[src/rtl/mem_wb_stage_pkg.sv]
// Shared definitions for the memory/writeback stage and its neighbours.
// Contents: request FSM state encoding, writeback source select codes,
// opcode constants shared with the pipeline register, and an alignment helper.
package mem_wb_stage_pkg;

  // Request FSM states
  typedef enum logic [0:0] {
    ST_IDLE = 1'b0,
    ST_WAIT = 1'b1
  } mem_state_t;

  // Writeback source select (inMulSel)
  localparam logic [1:0] MUL_ALU  = 2'd0;
  localparam logic [1:0] MUL_LOAD = 2'd1;
  localparam logic [1:0] MUL_PC   = 2'd2;
  localparam logic [1:0] MUL_ZERO = 2'd3;

  // Opcode constants shared with the execute/memory pipeline register
  localparam logic [5:0] OP_LW  = 6'h23;
  localparam logic [5:0] OP_BR  = 6'h04;
  localparam logic [5:0] OP_JAL = 6'h03;

  // Word accesses must have the two low address bits clear
  function automatic logic word_aligned(input logic [1:0] addr_lo);
    return (addr_lo == 2'b00);
  endfunction

endpackage

[src/rtl/mem_req_fsm.sv]
// Data-memory request sequencer.
// Issues the memory request, stalls the pipeline while the memory is not
// ready, and gives up after TIMEOUT_CYCLES cycles in WAIT.
// Ports:
//   clk, reset   - clock, async active-high reset
//   mem_op       - current instruction is a load or store
//   addr_lo      - low two bits of the access address
//   dmem_ready   - memory accepts/completes the request this cycle
//   req          - memory request valid (combinational)
//   stall        - pipeline must hold (combinational)
//   timeout      - request abandoned this cycle; instruction retires faulted
//   misalign     - misaligned access; no request, instruction retires faulted
module mem_req_fsm
  import mem_wb_stage_pkg::*;
#(
  parameter int TIMEOUT_CYCLES = 16
) (
  input  logic       clk,
  input  logic       reset,
  input  logic       mem_op,
  input  logic [1:0] addr_lo,
  input  logic       dmem_ready,
  output logic       req,
  output logic       stall,
  output logic       timeout,
  output logic       misalign
);

  localparam logic [4:0] CNT_LAST = 5'(TIMEOUT_CYCLES - 1);

  mem_state_t state_r;
  mem_state_t state_next_s;
  logic [4:0] cnt_r;
  logic [4:0] cnt_next_s;
  logic       req_s;
  logic       stall_s;
  logic       timeout_s;
  logic       misalign_s;

  // State and wait counter registers
  always_ff @(posedge clk or posedge reset) begin
    if (reset) begin
      state_r <= ST_IDLE;
      cnt_r   <= 5'd0;
    end else begin
      state_r <= state_next_s;
      cnt_r   <= cnt_next_s;
    end
  end

  // Next-state, counter and request/stall decode
  always_comb begin
    state_next_s = state_r;
    cnt_next_s   = cnt_r;
    req_s        = 1'b0;
    timeout_s    = 1'b0;
    misalign_s   = 1'b0;
    case (state_r)
      ST_IDLE: begin
        if (mem_op) begin
          if (word_aligned(addr_lo)) begin
            req_s = 1'b1;
          end else begin
            misalign_s = 1'b1;
          end
        end else begin
          req_s = 1'b0;
        end
        cnt_next_s = 5'd0;
        if (req_s && !dmem_ready) begin
          state_next_s = ST_WAIT;
        end else begin
          state_next_s = ST_IDLE;
        end
      end
      ST_WAIT: begin
        req_s = 1'b1;
        if (dmem_ready) begin
          state_next_s = ST_IDLE;
          cnt_next_s   = 5'd0;
        end else if (cnt_r == CNT_LAST) begin
          timeout_s    = 1'b1;
          state_next_s = ST_IDLE;
          cnt_next_s   = 5'd0;
        end else begin
          state_next_s = ST_WAIT;
          cnt_next_s   = cnt_r + 5'd1;
        end
      end
      default: begin
        state_next_s = ST_IDLE;
        cnt_next_s   = 5'd0;
      end
    endcase
    // The timeout cycle is not a stall: it is the edge that retires the
    // abandoned instruction.
    stall_s = req_s && !dmem_ready && !timeout_s;
  end

  // Reset kills the request and stall immediately, without waiting for a clock
  assign req      = req_s && !reset;
  assign stall    = stall_s && !reset;
  assign timeout  = timeout_s && !reset;
  assign misalign = misalign_s && !reset;

endmodule

[src/rtl/mem_wb_stage.sv]
// Memory access and writeback stage.
// Drives the data-memory request from the execute/memory pipeline register,
// stalls upstream while memory is busy, and registers the writeback
// (index, enable, data) to the register file. Faulted accesses (misaligned
// or timed out) retire without a register write and set a sticky memFault.
// Ports:
//   clk, reset                       - clock, async active-high reset
//   inWrtIndex/inRegWrEn/inMulSel    - writeback control from upstream
//   inAluOut/inData2Out/inPC         - ALU result/address, store data, link PC
//   inIsLoad/inIsStore               - memory operation flags
//   dmemReq/dmemWrEn/dmemAddr/dmemWrData, dmemReady/dmemRdData - memory port
//   memStall                         - upstream hold
//   outWrtIndex/outRegWrEn/outWbData - registered writeback
//   memFault                         - sticky error flag
module mem_wb_stage
  import mem_wb_stage_pkg::*;
#(
  parameter logic [31:0] RESET_VALUE    = 32'd0,
  parameter int          TIMEOUT_CYCLES = 16
) (
  input  logic        clk,
  input  logic        reset,
  input  logic [3:0]  inWrtIndex,
  input  logic        inRegWrEn,
  input  logic [1:0]  inMulSel,
  input  logic [31:0] inAluOut,
  input  logic [31:0] inData2Out,
  input  logic [31:0] inPC,
  input  logic        inIsLoad,
  input  logic        inIsStore,
  output logic        dmemReq,
  output logic        dmemWrEn,
  output logic [31:0] dmemAddr,
  output logic [31:0] dmemWrData,
  input  logic        dmemReady,
  input  logic [31:0] dmemRdData,
  output logic        memStall,
  output logic [3:0]  outWrtIndex,
  output logic        outRegWrEn,
  output logic [31:0] outWbData,
  output logic        memFault
);

  logic        stall_s;
  logic        timeout_s;
  logic        misalign_s;
  logic [31:0] wb_data_s;
  logic [3:0]  out_wrt_index_r;
  logic        out_reg_wr_en_r;
  logic [31:0] out_wb_data_r;
  logic        mem_fault_r;

  mem_req_fsm #(
    .TIMEOUT_CYCLES(TIMEOUT_CYCLES)
  ) u_req_fsm (
    .clk       (clk),
    .reset     (reset),
    .mem_op    (inIsLoad | inIsStore),
    .addr_lo   (inAluOut[1:0]),
    .dmem_ready(dmemReady),
    .req       (dmemReq),
    .stall     (stall_s),
    .timeout   (timeout_s),
    .misalign  (misalign_s)
  );

  assign memStall   = stall_s;
  assign dmemWrEn   = inIsStore;
  assign dmemAddr   = inAluOut;
  assign dmemWrData = inData2Out;

  // Writeback source select; load data comes straight from the memory port
  always_comb begin
    wb_data_s = 32'd0;
    case (inMulSel)
      MUL_ALU:  wb_data_s = inAluOut;
      MUL_LOAD: wb_data_s = dmemRdData;
      MUL_PC:   wb_data_s = inPC;
      MUL_ZERO: wb_data_s = 32'd0;
      default:  wb_data_s = 32'd0;
    endcase
  end

  // Writeback registers: bubble on stall, retire otherwise
  always_ff @(posedge clk or posedge reset) begin
    if (reset) begin
      out_wrt_index_r <= RESET_VALUE[3:0];
      out_reg_wr_en_r <= 1'b0;
      out_wb_data_r   <= RESET_VALUE;
    end else if (stall_s) begin
      out_reg_wr_en_r <= 1'b0;
    end else begin
      out_wrt_index_r <= inWrtIndex;
      out_reg_wr_en_r <= inRegWrEn && !timeout_s && !misalign_s;
      out_wb_data_r   <= wb_data_s;
    end
  end

  // Sticky fault flag, cleared only by reset
  always_ff @(posedge clk or posedge reset) begin
    if (reset) begin
      mem_fault_r <= 1'b0;
    end else if (timeout_s || misalign_s) begin
      mem_fault_r <= 1'b1;
    end
  end

  assign outWrtIndex = out_wrt_index_r;
  assign outRegWrEn  = out_reg_wr_en_r;
  assign outWbData   = out_wb_data_r;
  assign memFault    = mem_fault_r;

endmodule

[config.mk]
export PLATFORM = ihp-sg13g2
export DESIGN_NAME = mem_wb_stage
export DESIGN_NICKNAME = d
export VERILOG_FILES = /design/src/rtl/mem_wb_stage_pkg.sv /design/src/rtl/mem_req_fsm.sv /design/src/rtl/mem_wb_stage.sv
export SDC_FILE = /design/constraint.sdc
export NUM_CORES = 1
export LEC_CHECK = 0
export ABC_AREA = 1
export BUFFER_PORTS_ARGS = -buffer_cell sg13g2_buf_2
export CORE_MARGIN = 20
export CORE_UTILIZATION = 40
export DETAILED_ROUTE_END_ITERATION = 8
export PLACE_DENSITY = 0.78
export REMOVE_ABC_BUFFERS = 1
export SYNTH_ARGS = -nofsm -noshare
export SYNTH_HDL_FRONTEND = slang
export SYNTH_HIERARCHICAL = 1
export SYNTH_SLANG_ARGS = --single-unit
[constraint.sdc]
create_clock -name clk -period 1.3 [get_ports clk]
set_clock_uncertainty 0.15 [all_clocks]
set_input_delay 0.26 -clock clk [delete_from_list [all_inputs] [get_ports clk]]
set_output_delay 0.26 -clock clk [all_outputs]
set_load 0.05 [all_outputs]
==> impl.org, run 1 <==
** Run status
- The flow ran to the end, but the final reports show violations.
- The final reports fail on setup timing.

** Routing
- The final layout contains routed wiring with a total length of between 15 and 20 mm.
- The detailed router finished its first iteration with 149 violations.
- Dividing the detail-routed via count by the number of cells gives around 5.2.
- After detailed routing, the average wire length per cell comes to 28.1 um.
- Across all layers, the routed design uses about 3200 vias.
- Number of antenna-violating nets in the routed design :: 0
- In the routed design, unresolved DRC markers number 0.
- Router iterations before antenna repair :: 4

** Worst setup path
- STA classifies the critical path endpoint as a primary output.
- Worst flop-to-flop path endpoint :: outWbData[22]
- The critical path is of the flip-flop to primary output type.
- Top cell by count, worst path :: sg13g2_nand2_2
- Data required time at the worst endpoint :: ~900 ps
- Data arrives at the worst endpoint at just under 900 ps.
- Together, buffers and inverters on the worst path number 2.
- Crit-path leading delay family :: simple AND/OR/NAND/NOR gates
- Minimum setup slack among reg-to-reg paths :: 40 ps
- For this design, the slowest cell found on the critical path is sg13g2_dfrbpq_1.
- Delay of the slowest critical-path stage :: between 150 and 200 ps
- CP max FO :: 4
- STA classifies the critical path startpoint as a flip-flop.
- The signal on the critical path passes through nand2_2 > nor3_2 > nand2_2 > nand2_2 > nor2b_2 > buf_8 > buf_16.
- The startpoint identified for the worst register-to-register timing path is u_req_fsm/cnt_r[0].
- The number of cells on the worst reg-to-reg path is 11.

** Placed design
- Final Wtd Congestion :: between 0.6 and 0.7
- Count of buffers inserted at the top-level ports :: 180
- Once placement completed, the tool counted placed cells totaling 580.
- Summed over all nets, the half-perimeter wirelength after detailed placement is between 10 and 15 mm.
- Worst slack at placement :: -214 ps

** Floorplan
- The die is 161 um tall.
- Die Area :: between 20000 and 30000 um^2
- Rows :: 31
- For this configuration, the core starts out at a cell density of 0.414.
- CORE AREA :: approximately 14000 um^2
- The die is approximately 160 um wide.
- Tap insertion was completed with 0 tapcells.
- I/O pins :: 245

** CTS
- The tree built by TritonCTS fans out to 44 sinks.
- Clock buffer depth :: 2
- Hold_buf cts :: 0
- The cell sitting at the root of the clock tree is a sg13g2_buf_4.
- TritonCTS created 9 clock buffers.
- After clock tree synthesis, the clock-pin slew on the worst setup and hold paths is about 40 ps.
- In this run the number of H-tree levels came out at 3.
- Latest clock arrival within the worst-skew pair :: around 230 ps
- Clock tree from TritonCTS :: built

** Synth
- Synthesis instantiated 22 different standard cells from the library.
- Most used flip-flop cell after synthesis :: sg13g2_dfrbpq_1
- During synthesis, Yosys emitted a total of 4 warnings.
- Mapped Area :: 5840 um^2
- In the synthesized netlist, the number of instances is roughly 430.
- For this run, the register share of the synthesized area comes to 0.369.
- Synth Register Bits :: 44
- Average cell area after synthesis :: roughly 13 um^2

** Power
- The share of total power dissipated in combinational logic is 0.278.
- Sw frac :: 0.269
- Part of the power in registers :: 0.560
- Switching component of the power :: 0.000960 W
- Internal power contribution :: between 0.002 and 0.003 W
- Fraction of power consumed by the clock network :: 0.162
- Across the VDD grid, the largest voltage drop is around 7.8 mV.
- Power density over the cells :: about 470 nW/um^2
- Reported leakage power :: 457 nW

** STA
- Derived from the worst setup path, the maximum achievable clock frequency is roughly 770 MHz.
- In the final timing run, aggregate negative setup slack is -2.86 ps.
- Final period utilization :: 1.00
- Hold timing on the final database bottoms out at a slack of 37.3 ps.
- The worst pin sits at a relative slew slack of 0.914.
- Tightest Pin Transition :: roughly 220 ps
- After layout, the worst setup slack is -2.86 ps.
- The number of failing hold endpoints at the final stage is 0.
- Setup repair after global routing missed its margin :: true
- Fin. max-slew vios :: 0
- Setup violations remaining at the end of the flow were counted as 1.
- The number of max-fanout violations in the final report is 0.
- Post-layout minimum cycle time :: approximately 1300 ps

** Layout
- Register Area :: approximately 2200 um^2
- Non-filler instance count after layout :: roughly 600
- Share of layout cells above drive strength 1 :: 0.590
- Measured on the finished design, the core utilization comes to 0.539.
- Relative to the synthesized area, the layout overhead comes to 30.3%.
- Number of nets in the layout :: 743
- Final-layout fill cell count :: 855
- Antenna diodes :: 0
- The multi-input combinational cells in the finished layout cover a total of a little under 3000 um^2.

** GRT
- The initial antenna violation count was 0.
- Maximum number of pins on one net before global-route repair :: 9
- Global-route wire length before repair :: about 25 mm
- Global-route congestion overflow total :: 0
- In the global route stage, overall resource usage came out at 0.0862.
- The via count of the first global-routing pass is around 3500.

** Run
- Max_cap viols :: 0

** Min path
- Classification of the worst-slack hold path :: primary input to flip-flop
- For hold timing, the worst endpoint is outRegWrEn.
- The worst hold path begins at inRegWrEn.
- The worst hold path was traced through 2 stages.
## layout by cell type (no fill, tap or decap), types with 2 or more instances in the layout
| master | count |
|---|---|
| sg13g2_dfrbpq_1 | 41 |
| sg13g2_a21oi_1 | 3 |
| sg13g2_nand2b_1 | 33 |
| sg13g2_mux2_1 | 4 |
| sg13g2_nor3_1 | 2 |
| sg13g2_buf_8 | 7 |
| sg13g2_nor2_2 | 35 |
| sg13g2_nor2b_1 | 3 |
| sg13g2_buf_1 | 43 |
| sg13g2_nand3_1 | 65 |
| sg13g2_inv_1 | 9 |
| sg13g2_buf_4 | 13 |
| sg13g2_inv_2 | 7 |
| sg13g2_buf_2 | 193 |
| sg13g2_dfrbpq_2 | 3 |
| sg13g2_nor2_1 | 4 |
| sg13g2_nor2b_2 | 31 |
| sg13g2_nand2_1 | 38 |
| sg13g2_nand2_2 | 65 |
## per-layer routing
metal   vias up  routed length, um  global-route usage
Metal1     1670                  -                   -
Metal2     1420               8620               0.197
Metal3       61               7930               0.147
Metal4       24                173                   0
Metal5        -                266             0.00545
## timing repair
action,in CTS,in global routing
gates resized for setup,9,9
setup buffers,14,1
setup endpoints to repair,24,36
pin swaps,3,4
endpoints found under the hold margin,0,0
gates cloned,0,0
## worst max path at each step
| stage | from | endpoint | slack, ps | cells after the start |
|---|---|---|---|---|
| 6_report | u_req_fsm/cnt_r[0] | memStall | -3 | 7 |
| 5_1_grt | u_req_fsm/cnt_r[0] | memStall | -70 | 7 |
| 4_1_cts | u_req_fsm/cnt_r[1] | memStall | -40 | 7 |
| 3_5_place_dp | inIsStore | outWbData[6] | -210 | 10 |
| 3_3_place_gp | inIsStore | outWbData[21] | -140 | 10 |
| 2_1_floorplan | inIsLoad | outWbData[0] | -1320 | 9 |
## Yosys cell counts, types with 5 or more instances
| cell type | count | area share |
|---|---|---|
| sg13g2_buf_2 | 12 | 0.019 |
| sg13g2_inv_1 | 8 | 0.0075 |
| sg13g2_nand3_1 | 65 | 0.10 |
| sg13g2_nor2_2 | 32 | 0.060 |
| sg13g2_buf_1 | 72 | 0.089 |
| sg13g2_nand2b_1 | 33 | 0.051 |
| sg13g2_nor2_1 | 7 | 0.0087 |
| sg13g2_nand2_2 | 63 | 0.12 |
| sg13g2_nand2_1 | 40 | 0.050 |
| sg13g2_buf_8 | 5 | 0.020 |
| sg13g2_nor2b_2 | 30 | 0.065 |
| sg13g2_dfrbpq_1 | 44 | 0.37 |
## registers in the layout, indices dropped and copies added, names as in the netlist
name / cells
outWbData: 32
u_req_fsm/cnt_r: 5
outWrtIndex: 4
memFault: 1
outRegWrEn: 1
u_req_fsm/state_r: 1
## cells by family after synthesis
logic type	count (synthesis)	synth area share
AOI/OAI and AO/OA	5	0.00870
buffers and inverters	101	0.141
DFF	44	0.369
muxes	4	0.0124
and+or+nand+nor	279	0.469
## stage by stage
stage	power [W]	instance area [um^2]
global route	0.00371	7610
finish	0.00357	7610
detailed placement	0.00301	7280
floorplan	0.00251	5090
global placement	0.00299	7280
CTS	0.00359	7590
## cell type report
| type | instances | share of cell area |
|---|---|---|
| clock buffer | 9 | 0.0172 |
| clock inverter | 4 | 0.00286 |
| inverter | 12 | 0.0103 |
| multi-input combinational | 288 | 0.379 |
| sequential | 44 | 0.284 |
| timing repair buffer | 248 | 0.307 |
## power groups by stage
stage          clock network (W)  logic (W)  registers, W
2_1_floorplan                  0   0.000298       0.00222
3_5_place_dp                   0   0.000988       0.00202
4_1_cts                 0.000596   0.000997       0.00200
5_1_grt                 0.000647    0.00105       0.00201
3_3_place_gp                   0   0.000971       0.00202
6_report                0.000578   0.000994       0.00200
## worst register-to-register path, stage by stage (launching register included)
cell	delay, ps
sg13g2_dfrbpq_1	190
sg13g2_nand2_2	60
sg13g2_nor3_2	80
sg13g2_nand2_2	70
sg13g2_nand2_2	50
sg13g2_nor2b_2	40
sg13g2_buf_8	90
sg13g2_inv_2	90
sg13g2_buf_4	130
sg13g2_nand2_1	70
sg13g2_nor2_2	80
sg13g2_nor2b_2	40
Power figures use the tool's default switching activity.
==> run 2: changes to the inputs <==
CELL_PAD_IN_SITES_DETAIL_PLACEMENT = 1   (was not set)
CELL_PAD_IN_SITES_GLOBAL_PLACEMENT = 2   (was not set)
CORE_UTILIZATION = 22   (was 40)
PLACE_DENSITY = not set   (was 0.78)
PLACE_DENSITY_LB_ADDON = 0.1   (was not set)
TNS_END_PERCENT = 20   (was not set)
==> run 2 against run 1 <==
  * The run now ends clean
  * Via count is 3.0% lower
  * Combinational power hardly changed
  * Maximum frequency grew 1.4%
  * Highest routed layer unchanged
==> impl.org, run 2 (synthesis results as in run 1) <==
** Run status
- Run status :: finished, final reports clean

** GRT
- The via count of the first global-routing pass was 3645 (+4.2%).
- Initial antenna violation count :: 0 (unchanged)
- The total routing usage reported by global routing came to 0.0646 (-0.0216).
- Global-route congestion overflow total :: 0 (unchanged)
- The maximum number of pins on one net before global-route repair came to 9 (unchanged).
- The global-route wire length before repair is 28.6 mm (+16%).

** Worst setup path
- Worst Setup Path Type :: primary input to primary output
- Traced cell by cell, the critical path runs through buf_2 > nor2_2 > nand2_2 > a21oi_2 > nand2_2 > nor2b_2 > buf_8 > buf_16.
- Critical path buffer and inverter count :: 3 (+1)
- The data arrival time of the worst path is 880 ps (about the same).
- Top cell by count, worst path :: sg13g2_nand2_2
- The required time of the worst setup path was 890 ps (about the same).
- The largest individual stage delay along the critical path comes from the cell sg13g2_buf_8.
- STA classifies the critical path startpoint as a primary input.
- Crit-path leading delay family :: simple AND/OR/NAND/NOR gates
- Type of element capturing the critical path :: primary output
- Delay of the slowest critical-path stage :: 100 ps (-90 ps)
- The maximum fanout encountered on the critical timing path came to 4 (unchanged).
- The reg2reg setup slack came to 70 ps (+30 ps).

** STA
- The slew at the pin closest to its max-slew limit came to 183 ps (-32.8 ps).
- Number of max-fanout violations in the final report :: 0 (unchanged)
- Setup repair after global routing missed its margin :: true
- The final-report setup violation count came to 0 (-1).
- The post-route fraction of the period consumed by the critical path was 0.989 (-0.0135).
- Maximum clock frequency :: 778 MHz (+1.4%)
- Tightest slew margin relative to the limit :: 0.927 (+0.0131)
- The number of pins with negative max-slew slack in the final report was 0 (unchanged).
- The final critical path time including I/O delays and setup was 1290 ps (-17.5 ps).
- Hold violation count in the final report :: 0 (unchanged)

** Min path
- In this run the worst hold path is classified as primary input to flip-flop.

** Floorplan
- Die span in x :: 203 um (+26%)
- Overall die height :: 203 um (+26%)
- The number of core rows was 42 (+35%).
- I/O pins :: 245 (unchanged)
- The number of well-tap cells placed is 0 (unchanged).
- The floorplan core area came to 25800 um^2 (+83%).
- Starting density of the core :: 0.226 (-0.188)
- Die Area :: 41200 um^2 (+59%)

** Placed design
- The total of buffers placed on input and output ports is 180 (unchanged).
- The number of placed instances, taps included is 585 (+0.86%).
- The detailed placer's ending HPWL was 17.1 mm (+19%).
- The post-place instance area was 7340 um^2 (+0.85%).
- Final Wtd Congestion :: 0.597 (-4.1%)

** Run
- The number of max-capacitance violations reported came to 0 (unchanged).

** Layout
- The summed area of non-filler cells in the final layout was 7770 um^2 (+2.2%).
- The layout filler cell count was 1976 (+130%).
- Non-filler instance count after layout :: 610 (+0.83%)
- The flip-flop count of the largest register after layout is 32 (unchanged).
- Leading cell types in the layout, fill and taps excluded :: 192 x sg13g2_buf_2, 65 x sg13g2_nand3_1, 65 x sg13g2_nand2_2
- Synthesis-to-finish area growth :: 33.1%
- Leading cell type in the layout, fill and taps excluded :: sg13g2_buf_2
- Antenna diodes :: 0 (unchanged)
- The layout cell share with drive strength beyond 1 came to 0.585 (-0.00484).
- The total number of nets in the final design is 748 (+0.67%).

** Routing
- Wl on Metal2 :: 10.1 mm (+17%)
- Routed wire length :: 20.2 mm (+19%)
- The total number of vias came to 3079 (-3.0%).
- The wire length on Metal4 is 67 um (-61%).
- Number of antenna-violating nets in the routed design :: 0 (unchanged)
- Metal3 WL :: 10.0 mm (+27%)
- Router iterations before antenna repair :: 6 (+2)
- The ratio of routed vias to standard cells came to 5.05 (-3.8%).
- The final routed DRC violation total was 0 (unchanged).
- The number of DRC markers after the initial detailed-route iteration is 63 (-58%).
- The average wire length per cell after detail routing came to 33.1 um (+18%).

** CTS
- Clock buffer depth :: 2 (unchanged)
- The cell sitting at the root of the clock tree is a sg13g2_buf_8.
- Deepest level of the CTS H-tree :: 3 (unchanged)
- The CTS clock-pin slew for the worst setup and hold paths came to 30 ps (about the same).
- Latest clock arrival within the worst-skew pair :: 180 ps (-50 ps)
- Number of sinks driven by the clock tree :: 44 (unchanged)
- TritonCTS Buffers :: 9 (unchanged)
- TritonCTS built the clock tree.
- The quantity of hold-fixing buffers added after cts is 0 (unchanged).

** Power
- Worst voltage drop across the vdd grid :: 11.2 mV (+44%)
- The cell leakage power is 1130 nW (+150%).
- Power density over the cells :: 506 nW/um^2 (+7.8%)
## run 2: changes by cell type in the layout (fill, tap and decap cells not counted), sizes merged
cell,delta
buf,+5
## run 2: area by class of cell
class | count | area [um^2] | area share
Clock buffer | 9 | 212 | 0.0273
Clock inverter | 4 | 21.8 | 0.00280
Inverter | 12 | 74.4 | 0.00957
Multi-Input combinational cell | 288 | 2880 | 0.371
Sequential cell | 44 | 2160 | 0.278
Timing Repair Buffer | 253 | 2420 | 0.312
## run 2: worst paths after layout
check,to,startpoint,cells after the start
max,memStall,inAluOut[1],8
min,outRegWrEn,inRegWrEn,2
max reg2reg,outWbData[4],u_req_fsm/cnt_r[0],11
min reg2reg,u_req_fsm/cnt_r[4],u_req_fsm/cnt_r[4],1
max in group asynchronous,outWbData[28],reset,5
min in group asynchronous,u_req_fsm/cnt_r[0],reset,3
## run 2: where the power goes
part | switching (W) | internal [W] | total [W]
combinational | 0.000617 | 0.000397 | 0.00101
sequential | 0.0000398 | 0.00196 | 0.00200
clock | 0.000394 | 0.000519 | 0.000914
total | 0.00105 | 0.00288 | 0.00393
## run 2: per-stage QoR
step	setup TNS (ps)	util	setup WS [ps]	power (W)	hold slack, ps
after global routing	-669	0.301	-56.3	0.00411	71.2
after floorplan	-47810	-	-1320	0.00251	107
final	0	0.301	14.7	0.00393	97.0
after global placement	-4450	0.284	-156	0.00304	119
after detailed placement	-5490	0.284	-177	0.00304	123
after CTS	-30.2	0.299	-20.6	0.00398	93.6
## run 2: what timing repair did
item	in CTS	in global routing
pin swaps	2	10
setup buffers	12	3
setup endpoints to repair	26	38
resized for setup	8	11
## run 2: worst reg2reg max path, stage delays in order (launching register included)
cell,delay (ps)
sg13g2_dfrbpq_2,190
sg13g2_nand2_2,60
sg13g2_nor3_2,90
sg13g2_nand2_2,80
sg13g2_nand2_2,40
sg13g2_nor2b_2,40
sg13g2_buf_8,90
sg13g2_inv_2,70
sg13g2_buf_2,130
sg13g2_nand2_1,80
sg13g2_nor2_2,70
sg13g2_nor2b_2,30
## run 2: layer usage
metal   vias to the layer above  part of all wire  global-route usage
Metal2                     1370              0.50               0.143
Metal4                        4            0.0033                   0
Metal1                     1685                 -                   -
Metal5                        -           0.00040                   0
Metal3                       20              0.50               0.117
==> run 3: changes to the inputs <==
CORE_ASPECT_RATIO = 1.2   (was not set)
PLACE_DENSITY_LB_ADDON = 0.25   (was 0.1)
==> run 3 against run 2 <==
  * Sequential power hardly changed
  * Critical path depth stayed put
  * Register-to-register slack gained 40 ps
  * Non-clock buffer count decreased by 7
  * Critical path type unchanged
  * Clock-buffer cell count did not move
  * Sequential share of layout area is 0.17 points lower
==> impl.org, run 3 (synthesis results as in run 1) <==
** GRT
- The global-route wire length before repair came to 28.1 mm (-2.0%).
- The overflow left after global routing is 0 (unchanged).
- The total routing usage reported by global routing is 0.0625 (-0.00212).
- Maximum number of pins on one net before global-route repair :: 9 (unchanged)
- The via count of the first global-routing pass came to 3623 (-0.60%).
- The initial antenna violation count was 0 (unchanged).

** Routing
- Uppermost signal routing layer after detailed routing :: Metal5
- Routed via count divided by cell count :: 5.01 (-0.71%)
- The wire length on Metal4 was 8 um (-88%).
- The number of routed nets with antenna violations is 0 (unchanged).
- The Metal2 layer wirelength in the final routing is 9.99 mm (-1.2%).
- Metal3 WL :: 9.27 mm (-7.6%)
- Number of design-rule violations left by the first detailed-router iteration :: 87 (+38%)
- The routed wire length came to 19.3 mm (-4.7%).
- Router iterations before antenna repair :: 4 (-2)
- Via count :: 3022 (-1.9%)
- DRC viols :: 0 (unchanged)
- Avg WL per Cell :: 32.0 um (-3.6%)

** Worst setup path
- The worst setup path is of the primary input to primary output kind.
- Cell-by-cell trace of the critical path :: buf_2 > or2_1 > nand2_2 > a21oi_2 > nand2_2 > nor2b_2 > buf_8 > buf_16
- The required time of the worst setup path came to 890 ps (about the same).
- CP max FO :: 5 (+1)
- The data arrival time of the worst path was 860 ps (-20 ps).
- By instance count, the cell type seen most on the critical path is sg13g2_nand2_2.
- Delay of the slowest critical-path stage :: 100 ps (about the same)
- Launching element type of the critical path :: primary input
- Type of element capturing the critical path :: primary output
- Cell with the largest stage delay on the worst path :: sg13g2_buf_8
- The number of cells on the worst reg-to-reg path came to 11 (unchanged).

** Min path
- Worst hold path stage count :: 2 (unchanged)
- Classification of the worst-slack hold path :: primary input to flip-flop

** Placed design
- Final Wtd Congestion :: 0.600 (+0.57%)
- Worst slack at placement :: -186 ps (-9.16 ps)
- Instance area after placement :: 7480 um^2 (+1.9%)
- Final HPWL DP :: 16.5 mm (-3.3%)
- Count of buffers inserted at the top-level ports :: 180 (unchanged)

** CTS
- The quantity of hold-fixing buffers added after cts came to 0 (unchanged).
- Latest clock arrival within the worst-skew pair :: 170 ps (about the same)
- The CTS sink count came to 44 (unchanged).
- The buffer levels on the longest clock path came to 2 (unchanged).
- TritonCTS Buffers :: 9 (unchanged)
- In this run the clock root is driven by a sg13g2_buf_8.
- Clock transition time at the flip-flop clock pins of the worst setup and hold paths :: 30 ps (about the same)
- TritonCTS built the clock tree.
- Deepest level of the CTS H-tree :: 3 (unchanged)

** STA
- The slew at the pin closest to its max-slew limit came to 183 ps (-0.330 ps).
- The final-report setup violation count came to 0 (unchanged).
- The final critical path time including I/O delays and setup came to 1270 ps (-11.7 ps).
- The number of pins with negative max-slew slack in the final report is 0 (unchanged).
- Worst setup slack after layout :: 26.3 ps (+11.7 ps)
- The total negative setup slack came to 0 ps (unchanged).
- Setup repair after global routing could not meet its margin everywhere.
- The post-route fraction of the period consumed by the critical path is 0.980 (-0.00896).
- The number of max-fanout violations in the final report came to 0 (unchanged).
- Maximum clock frequency :: 785 MHz (+0.92%)
- The number of failing hold endpoints at the final stage was 0 (unchanged).
- The headroom to the max-slew limit was 0.927 (about the same).

** Floorplan
- The die width was 189 um (-7.0%).
- Overall die height :: 218 um (+7.7%)
- Number of well taps :: 0 (unchanged)
- CORE AREA :: 25800 um^2 (-0.17%)
- The starting density of the core came to 0.226 (+0.000382).
- The number of core rows was 46 (+9.5%).
- The area of the die is 41200 um^2 (+0.13%).
- The I/O pin total came to 245 (unchanged).

** Power
- Total power draw :: 0.00391 W (-0.53%)
- Reported leakage power :: 1130 nW (+0.28%)
- Power density over the cells :: 501 nW/um^2 (-1.0%)
- The worst-case vdd ir drop was 5.28 mV (-53%).

** Layout
- Leading cell types in the layout, fill and taps excluded :: 192 x sg13g2_buf_2, 65 x sg13g2_nand3_1, 65 x sg13g2_nand2_2
- The summed area of non-filler cells in the final layout was 7810 um^2 (+0.51%).
- The multi-input gate area in the final layout is 2880 um^2 (-0.25%).
- Synthesis-to-finish area growth :: 33.8%
- The fraction of the core area covered by cells at the end of the flow was 0.303 (+0.00206).
- The area taken by flip-flops and latches is 2160 um^2 (about the same).
- The library cell used most frequently in the layout, excluding fill and tap cells, is sg13g2_buf_2.
- The flip-flop count of the largest register after layout is 32 (unchanged).
- The antenna diode count is 0 (unchanged).
- The layout cell share with drive strength beyond 1 was 0.599 (+0.0134).
- Number of nets in the layout :: 741 (-0.94%)
- Final-layout fill cell count :: 1954 (-1.1%)

** Run status
- Run status :: finished, final reports clean

** Run
- The number of max-capacitance violations reported is 0 (unchanged).
## run 3: cell count changes in the layout (fill, tap and decap cells not counted)
cell	delta
sg13g2_buf_1	-14
sg13g2_dfrbpq_2	-1
sg13g2_buf_8	+5
sg13g2_buf_4	+2
sg13g2_nor2_2	-2
sg13g2_nor2_1	+2
sg13g2_dfrbpq_1	+1
sg13g2_inv_2	-1
sg13g2_inv_4	+1
## run 3: path summary, 6_finish.rpt
kind,start,slack (ps),to
setup / recovery,inIsStore,30,memStall
hold / removal,inRegWrEn,100,outRegWrEn
setup reg to reg,u_req_fsm/cnt_r[0],110,outWbData[8]
hold reg to reg,u_req_fsm/cnt_r[4],140,u_req_fsm/cnt_r[4]
max in group asynchronous,reset,400,outWbData[19]
min in group asynchronous,reset,370,u_req_fsm/cnt_r[1]
## run 3: where the power goes
group | internal, W | switching, W
combinational | 0.000410 | 0.000614
clock | 0.000518 | 0.000365
sequential | 0.00196 | 0.0000382
total | 0.00289 | 0.00102
## run 3: final cells by class
class | instances | share of cell area
multi-input cells | 288 | 0.368
repair buffers | 246 | 0.316
flip-flops and latches | 44 | 0.276
clock buffers | 9 | 0.0272
inverters | 12 | 0.00999
clock inverters | 4 | 0.00279
## run 3: routing by layer
layer,track usage,vias to the layer above
Metal3,0.110,10
Metal2,0.144,1340
Metal4,0,4
Metal5,0,-
Metal1,-,1668
## run 3: what timing repair did
action,4_1_cts,5_1_grt
gates cloned,0,0
pin swaps,0,0
endpoints found under the setup margin,21,31
resized for setup,8,7
setup buffers,1,0
## run 3: through the flow
stage | cells | hold slack, ps
final | 603 | 104
after global routing | 603 | 91.7
after CTS | 603 | 95.0
after detailed placement | 589 | 118
after global placement | 589 | 118
after floorplan | 344 | 107
## run 3: critical path, delay by kind of cell
kind	cells	cell delay, ps
buffers and inverters	3	240
and+or+nand+nor	4	290
AOI/OAI and AO/OA	1	70
